$ cat src/rtl/eth_stats_collector_counters.sv
// eth_stats_collector_counters
//   Passive TX/RX AXI-Stream tap statistics. Accumulates 64-bit byte,
//   good-frame and bad-frame totals per direction, and on a programmable
//   sample timer emits a one-cycle trigger with a coherent snapshot of all
//   counters and a free-running 64-bit timestamp.
//
// Ports
//   clk, rst_n                    clock, asynchronous active-low reset
//   enable                        counting/sampling enable
//   clear                         sync clear of live counters, accumulators, timer
//   sample_period[31:0]           trigger period in cycles, 0 disables trigger
//   s_axis_{tx,rx}_*              observe-only tap (tkeep/tvalid/tready/tlast/tuser)
//   trigger                       one-cycle sample strobe
//   current_time[63:0]            snapshot timestamp
//   {tx,rx}_{bytes,good,bad}      snapshot counters, held between triggers

// One tap direction: per-frame accumulator plus live 64-bit totals.
// The *_nxt outputs are the live counters' next-state values so the top
// level can snapshot a frame that completes in the trigger cycle.
module eth_stats_dir #(
    parameter int C_DATA_BYTES      = 1,
    parameter int C_FRAME_ACC_WIDTH = 32
) (
    input  logic                    clk,
    input  logic                    rst_n,
    input  logic                    enable,
    input  logic                    clear,
    input  logic [C_DATA_BYTES-1:0] tkeep,
    input  logic                    tvalid,
    input  logic                    tready,
    input  logic                    tlast,
    input  logic                    tuser,
    output logic [63:0]             bytes_nxt,
    output logic [63:0]             good_nxt,
    output logic [63:0]             bad_nxt
);
    localparam int BW = $clog2(C_DATA_BYTES + 1);
    localparam int AW = C_FRAME_ACC_WIDTH;

    logic [AW-1:0] acc_q, acc_nxt;
    logic [63:0]   bytes_q, good_q, bad_q;
    logic [BW-1:0] beat_bytes;
    logic [AW:0]   acc_sum;
    logic [AW-1:0] acc_sat;
    logic [63:0]   frame_bytes;
    logic          beat, commit;

    always_comb begin
        beat_bytes = '0;
        for (int i = 0; i < C_DATA_BYTES; i++)
            beat_bytes = beat_bytes + BW'(tkeep[i]);
    end

    assign beat        = tvalid & tready;
    assign acc_sum     = {1'b0, acc_q} + (AW+1)'(beat_bytes);
    assign acc_sat     = acc_sum[AW] ? '1 : acc_sum[AW-1:0];
    // Completed frame length uses the unsaturated final beat on top of acc.
    assign frame_bytes = 64'(acc_q) + 64'(beat_bytes);
    // Frames are kept only if enable is high on their tlast beat; clear wins.
    assign commit      = beat & tlast & enable & ~clear;

    always_comb begin
        bytes_nxt = bytes_q;
        good_nxt  = good_q;
        bad_nxt   = bad_q;
        acc_nxt   = acc_q;
        if (clear) begin
            bytes_nxt = '0;
            good_nxt  = '0;
            bad_nxt   = '0;
            acc_nxt   = '0;
        end else begin
            if (beat)
                acc_nxt = tlast ? '0 : acc_sat;
            if (commit) begin
                bytes_nxt = bytes_q + frame_bytes;
                if (tuser) bad_nxt  = bad_q + 64'd1;
                else       good_nxt = good_q + 64'd1;
            end
        end
    end

    always_ff @(posedge clk or negedge rst_n) begin
        if (!rst_n) begin
            acc_q   <= '0;
            bytes_q <= '0;
            good_q  <= '0;
            bad_q   <= '0;
        end else begin
            acc_q   <= acc_nxt;
            bytes_q <= bytes_nxt;
            good_q  <= good_nxt;
            bad_q   <= bad_nxt;
        end
    end
endmodule

module eth_stats_collector_counters #(
    parameter int C_DATA_BYTES      = 1,
    parameter int C_FRAME_ACC_WIDTH = 32
) (
    input  logic                    clk,
    input  logic                    rst_n,
    input  logic                    enable,
    input  logic                    clear,
    input  logic [31:0]             sample_period,
    input  logic [C_DATA_BYTES-1:0] s_axis_tx_tkeep,
    input  logic                    s_axis_tx_tvalid,
    input  logic                    s_axis_tx_tready,
    input  logic                    s_axis_tx_tlast,
    input  logic                    s_axis_tx_tuser,
    input  logic [C_DATA_BYTES-1:0] s_axis_rx_tkeep,
    input  logic                    s_axis_rx_tvalid,
    input  logic                    s_axis_rx_tready,
    input  logic                    s_axis_rx_tlast,
    input  logic                    s_axis_rx_tuser,
    output logic                    trigger,
    output logic [63:0]             current_time,
    output logic [63:0]             tx_bytes,
    output logic [63:0]             tx_good,
    output logic [63:0]             tx_bad,
    output logic [63:0]             rx_bytes,
    output logic [63:0]             rx_good,
    output logic [63:0]             rx_bad
);
    logic [63:0] ts_q;
    logic [31:0] timer_q;
    logic        run, fire;
    logic [63:0] tx_bytes_nxt, tx_good_nxt, tx_bad_nxt;
    logic [63:0] rx_bytes_nxt, rx_good_nxt, rx_bad_nxt;

    eth_stats_dir #(.C_DATA_BYTES(C_DATA_BYTES), .C_FRAME_ACC_WIDTH(C_FRAME_ACC_WIDTH)) u_tx (
        .clk(clk), .rst_n(rst_n), .enable(enable), .clear(clear),
        .tkeep(s_axis_tx_tkeep), .tvalid(s_axis_tx_tvalid), .tready(s_axis_tx_tready),
        .tlast(s_axis_tx_tlast), .tuser(s_axis_tx_tuser),
        .bytes_nxt(tx_bytes_nxt), .good_nxt(tx_good_nxt), .bad_nxt(tx_bad_nxt)
    );

    eth_stats_dir #(.C_DATA_BYTES(C_DATA_BYTES), .C_FRAME_ACC_WIDTH(C_FRAME_ACC_WIDTH)) u_rx (
        .clk(clk), .rst_n(rst_n), .enable(enable), .clear(clear),
        .tkeep(s_axis_rx_tkeep), .tvalid(s_axis_rx_tvalid), .tready(s_axis_rx_tready),
        .tlast(s_axis_rx_tlast), .tuser(s_axis_rx_tuser),
        .bytes_nxt(rx_bytes_nxt), .good_nxt(rx_good_nxt), .bad_nxt(rx_bad_nxt)
    );

    assign run  = enable & (sample_period != 32'd0);
    // >= rather than == so lowering the period below the count fires at once.
    assign fire = run & ~clear & (timer_q >= sample_period - 32'd1);

    always_ff @(posedge clk or negedge rst_n) begin
        if (!rst_n) begin
            ts_q         <= '0;
            timer_q      <= '0;
            trigger      <= 1'b0;
            current_time <= '0;
            tx_bytes     <= '0;
            tx_good      <= '0;
            tx_bad       <= '0;
            rx_bytes     <= '0;
            rx_good      <= '0;
            rx_bad       <= '0;
        end else begin
            ts_q    <= ts_q + 64'd1;
            trigger <= fire;
            if (clear || !run || fire) timer_q <= '0;
            else                       timer_q <= timer_q + 32'd1;
            if (fire) begin
                current_time <= ts_q;
                tx_bytes     <= tx_bytes_nxt;
                tx_good      <= tx_good_nxt;
                tx_bad       <= tx_bad_nxt;
                rx_bytes     <= rx_bytes_nxt;
                rx_good      <= rx_good_nxt;
                rx_bad       <= rx_bad_nxt;
            end
        end
    end
endmodule

$ cat config.mk
export PLATFORM = ihp-sg13g2
export DESIGN_NAME = eth_stats_collector_counters
export DESIGN_NICKNAME = d
export VERILOG_FILES = /design/src/rtl/eth_stats_collector_counters.sv
export SDC_FILE = /design/constraint.sdc
export NUM_CORES = 2
export LEC_CHECK = 0
export ABC_AREA = 0
export BUFFER_PORTS_ARGS = -buffer_cell sg13g2_buf_2
export CORE_ASPECT_RATIO = 0.5
export CORE_MARGIN = 20
export CORE_UTILIZATION = 35
export DETAILED_ROUTE_END_ITERATION = 8
export HOLD_SLACK_MARGIN = 0.08
export SLEW_MARGIN = 25
export SYNTH_ARGS = -nofsm -noshare
export SYNTH_HDL_FRONTEND = slang
export SYNTH_SLANG_ARGS = --single-unit
$ cat constraint.sdc
create_clock -name clk -period 4.79 [get_ports clk]
set_input_delay 0.479 -clock clk [delete_from_list [all_inputs] [get_ports clk]]
set_output_delay 0.479 -clock clk [all_outputs]
set_load 0.01 [all_outputs]
# Yosys cells after proc, flatten, opt, wreduce, memory -nomap -nowiden
# Index checks and enable logic that the tools add are counted.
dict set report word_totals {
  regBits 993
  out_inout_bits 449
}
dict set report classes {
  addsub 13
  n_lt_le_gt_ge 1
  muxes 25
  n_bitwise 12
  n_reduce_logical 6
}
# operator count
set ops {}
lappend ops {{2-to-1 mux 64 bit} 16}
lappend ops {{adder 64 x 1 -> 64 bit, second input constant} 5}
lappend ops {{2-to-1 mux 32 bit} 9}
lappend ops {{adder 32 x 1 -> 33 bit} 4}
lappend ops {{adder 64 bit} 2}
lappend ops {{adder 32 x 1 -> 32 bit, second input constant} 1}
lappend ops {{>= comparator 32 bit} 1}
lappend ops {{nonzero test 32 bit} 1}
lappend ops {{subtractor 32 x 1 -> 32 bit, second input constant} 1}
lappend ops {{bitwise AND 1 bit} 11}
lappend ops {{nonzero test 2 bit} 2}
lappend ops {{logical OR 1 bit} 2}
lappend ops {{zero test 1 bit} 1}
lappend ops {{NOT 1 bit} 1}

# Longest topological paths before layout
dict set report depth {
  ltp_word 6
  ltp_mapped 27
}

# By module
# From an unflattened synthesis, not the netlist that was laid out.
dict set report hier_totals {
  hier_cells 4906
  area_unflattened_um2 91037.1
}
# module instances cells_per_inst area_per_inst_um2 seq_area_each_um2
set by_module_without_submodules {}
lappend by_module_without_submodules {eth_stats_dir 2 1598 24163.3 10973.5}
lappend by_module_without_submodules {eth_stats_collector_counters 1 1710 42710.6 26698.9}

# Worst setup path before layout
# No wires, ideal clock.
dict set report synth_timing {
  kind {input port to flip-flop}
  from {input port enable}
  to {register rx_bad[63]}
  setup_ns 0.118
  t_arrival_ns 3.390
  path_slack_ns 1.282
  stages 22
  n_path_buf 5
  path_cell_list {buf_8 > and4_1 > buf_8 > and4_1 > buf_8 > and4_2 > and4_2 > and4_2 > nand4_1 > nor4_2 > nand4_1 > buf_4 > nor4_2 > nand4_1 > nor2_2 > nand4_1 > buf_4 > nor3_2 > nand4_1 > xor2_1 > nor2_2 > mux2_1}
}
dict set report synth_between {
  elab_chain_len 4
  word_cells_on_any_way 7
  cone_classes {2 x mux; 5 x bitwise}
}
# element line
set synth_lines {}
lappend synth_lines {{from (decl)} 104} ;# input logic enable,
lappend synth_lines {{bitwise AND 1 bit (2 in a row)} 60} ;# assign commit = beat & tlast & enable & ~clear;
lappend synth_lines {{2-to-1 mux 64 bit} 75} ;# if (commit) begin
lappend synth_lines {{2-to-1 mux 64 bit} 67} ;# if (clear) begin
lappend synth_lines {{net rx_bad_nxt[63]} 130} ;# logic [63:0] rx_bytes_nxt, rx_good_nxt, rx_bad_nxt;
lappend synth_lines {{to (signal assigned)} 174} ;# rx_bad <= rx_bad_nxt;
lappend synth_lines {{to (decl)} 124} ;# output logic [63:0] rx_bad
# The timed path passes the listed nets, and every way through them passes these cells.
# A chain may end at the register's enable or synchronous reset.

# Worst setup path after layout
dict set report layout_timing {
  from {register u_tx.acc_q[5]}
  to {register tx_bytes[62]}
}
dict set report layout_between {
  elab_chain_len 4
}
# element line
set layout_lines {}
lappend layout_lines {{from (decl)} 40} ;# logic [AW-1:0] acc_q, acc_nxt;
lappend layout_lines {{from (signal assigned)} 90} ;# acc_q <= acc_nxt;
lappend layout_lines {{adder 32 x 1 -> 33 bit} 58} ;# assign frame_bytes = 64'(acc_q) + 64'(beat_bytes);
lappend layout_lines {{adder 64 bit} 76} ;# bytes_nxt = bytes_q + frame_bytes;
lappend layout_lines {{2-to-1 mux 64 bit} 75}
lappend layout_lines {{2-to-1 mux 64 bit} 67}
lappend layout_lines {{to (signal assigned)} 169} ;# tx_bytes <= tx_bytes_nxt;
lappend layout_lines {{to (decl)} 119} ;# output logic [63:0] tx_bytes,
# Every way passes these cells.

==> key figures <==
Outcome
  – Status: finished with violations
  – Failing checks: max-fanout violations

Synth
  – FF+latch count, synth: between 900 and 1000
  – Syn Inst Count: around 5400
  – Main synth FF type: dfrbpq_1
  – Seq/Total Area, Yosys: roughly half
  – Area share of the largest cell type after synthesis: between 50% and 60%
  – Syn nets: roughly 5500
  – Synth warn: 1
  – Count leader, synth: dfrbpq_1
  – Cell variety after synth: 40
  – Syn Area/Cell: between 15 and 20 µm²
  – Ranking of synthesized cells by area: dfrbpq_1 (50%), mux2_1 (8.7%), xnor2_1 (6.5%)
  – Post-synth top cells: dfrbpq_1 (993), nor2_1 (593), mux2_1 (465)
  – Area leader, netlist: dfrbpq_1
  – Post-Synthesis Cell Area: between 90000 and 100000 µm²

Clock network
  – CTS tree: done
  – # H-tree levels: 5
  – CTS buffer count: roughly 170
  – CTS Root Cell: buf_16
  – Post-CTS Setup Inserts: 0
  – # hold bufs at CTS: 0
  – Clock buffer depth: 4
  – Worst skew pair latency: 0.43 ns
  – Post-cts gate resize count: 0
  – Clock sinks: 993
  – Clock slew at reported path FFs: ~0.020 ns

STA
  – Fmax: 235.9 MHz
  – Final hold vios: 0
  – Worst-Margin Slew: 0.6537 ns
  – Slew Viols, Final: 0
  – Hold Slack: 0.2826 ns
  – RSZ-0062 raised after global routing: false
  – Final setup TNS: 0 ns
  – Worst slew margin: approximately 74%
  – Max-fanout violation count: 1
  – # setup viols final: 0
  – Clk_skew: 0.02789 ns
  – Final Critical Period: about 4.2 ns
  – Crit share post-route: 88.51%

Route
  – Final ANT Viol Nets: 0
  – Vias per cell: 6.476
  – Routed wire length per instance: around 32 µm
  – DR DRC count: 0
  – 1st-iter DRT viols: around 1800
  – Via Count: about 38000
  – Pre-antenna DRT Iters: 5
  – Detailed Route WL: 192300 µm

Layout
  – P&R area growth vs syn: 9.959%
  – Antenna diodes: 0
  – Fraction of layout cells with a size suffix above 1: between 10% and 20%
  – Layout Nets: around 6000

Global routing
  – Initial antenna violation count: 0
  – Busiest grt layer: Metal2
  – Total track usage: 7.402%
  – Pin count of the biggest net entering global routing: 17
  – Vias in the first global route: 39300
  – First-pass GRT wire length: around 290000 µm
  – Metal2 usage: about a fifth
  – Total gr overflow: 0
  – Metal4 GRT Util: less than 1%
  – Metal3 usage: a little over a tenth

Critical path
  – Max FO, Critical Path: 8
  – Worst setup EP type: flip-flop
  – CP startpoint kind: flip-flop
  – Worst Path Arrival: 4.52 ns
  – Setup CP Type: reg -> reg
  – Worst Reg-to-Reg Cells: 20
  – Critical path data required time: ~5.1 ns

Power
  – Power Dens Cells: 184.6 nW/µm²
  – Peak supply drop: between 2000 and 3000 µV
  – Leakage: around 11000 nW

Min path
  – Worst Hold Class: reg -> reg
  – Hold-critical path depth: 1

Floorplanning
  – Die ar.: approximately 320000 µm²
  – Row count: slightly below 100
  – Chip width: roughly 800 µm
  – Starting Density: 35.49%
  – Core footprint: 272300 µm²
  – Tap Count: 0
  – Die extent in y: just over 400 µm
  – Ports: between 400 and 500

Placement
  – PortBufs: 494
  – Routability cong.: 0.4617
  – DP Wirelength: ~150000 µm

Flow run
  – Max-cap violations: 0
-- stage by stage --
step | std cells | cell area, µm² | util, % | worst slack, ns | total power (W)
final | 5934 | 106300 | 39.03 | 0.5502 | 0.01962
after global routing | 5934 | 106300 | 39.03 | 0.1160 | 0.02004
after CTS | 5934 | 106300 | 39.03 | 0.5503 | 0.01969
after detailed placement | 5755 | 98170 | 36.06 | 0.1811 | 0.01163
after global placement | 5755 | 98170 | 36.06 | 0.1998 | 0.01163
after floorplan | 5443 | 96630 | - | 1.282 | 0.01144
-- placed cells by master (no fill, tap or decap), types with 54 or more instances in the layout --
cell type and instances:
buf_1 471, a22oi_1 91, o21ai_1 309, a221oi_1 57, inv_1 233, a21o_1 59
a21oi_1 180, nand2_1 308, buf_2 509, xnor2_1 436, and3_1 54, nand3_1 158
nor3_1 92, dfrbpq_1 993, and2_1 158, and4_1 57, buf_16 178, nand4_1 111
mux2_1 465, nor2_1 593, xor2_1 176
-- layer usage --
layer / part of all wire [%] / routed length, µm
Metal4: 2.1 / 4110
Metal5: 0 / 0
Metal3: 38 / 74000
Metal2: 59 / 114200
-- logic make-up (layout without fill, tap and decap cells) --
kind of cell / after synthesis / after routing / share of synthesized area, %
AOI/OAI and AO/OA: 701 / 701 / 7.320
xor gates and xnor gates: 612 / 612 / 9.193
buffers and inverters: 910 / 1401 / 8.189
DFF: 993 / 993 / 50.34
muxes: 465 / 465 / 8.731
and+or+nand+nor: 1762 / 1762 / 16.22
-- final timing paths --
check                               from              end  slack (ns)
hold / removal                  ts_q[63]         ts_q[63]        0.28
min in group asynchronous          rst_n     tx_bytes[21]        0.40
setup reg to reg           u_tx.acc_q[5]     tx_bytes[62]        0.55
hold reg to reg                 ts_q[63]         ts_q[63]        0.28
max in group asynchronous          rst_n  current_time[5]        3.04
setup / recovery           u_tx.acc_q[5]     tx_bytes[62]        0.55
-- worst max-delay path, cell delays in order (launching register included) --
cell	delay (ns)
dfrbpq_1	0.26
buf_1	0.19
nand4_1	0.27
nor3_2	0.33
nand4_1	0.24
buf_1	0.16
o21ai_1	0.05
nand3_1	0.13
a221oi_1	0.24
a21o_1	0.18
nor2_1	0.04
a221oi_1	0.37
a221oi_1	0.18
or4_1	0.23
a221oi_1	0.22
a21o_2	0.21
and2_2	0.18
buf_1	0.17
nand4_1	0.15
xnor2_1	0.16
mux2_1	0.14
-- final cells by class --
class	instances	area [µm²]
repair buffers	988	8179
flip-flops and latches	993	48650
clock buffers	178	8074
inverters	234	1276
clock inverters	1	7.258
multi-input cells	3540	40070
fillers	16430	166000
-- sequential cells by signal (all words and copies together) (netlist names) --
register / count
rx_good: 64
u_tx.bad_q: 64
u_tx.acc_q: 32
tx_good: 64
tx_bad: 64
u_rx.good_q: 64
u_tx.good_q: 64
ts_q: 64
u_rx.bad_q: 64
u_rx.bytes_q: 64
timer_q: 32
rx_bad: 64
tx_bytes: 64
u_tx.bytes_q: 64
trigger: 1
current_time: 64
u_rx.acc_q: 32
rx_bytes: 64
-- report_power, final --
group,internal [W],switching (W)
Combinational,0.0000697,0.000224
Sequential,0.0112,0.00000542
Clock,0.00541,0.00266
Total,0.0167,0.00289
No activity file was read; power rests on OpenSTA's default activity.
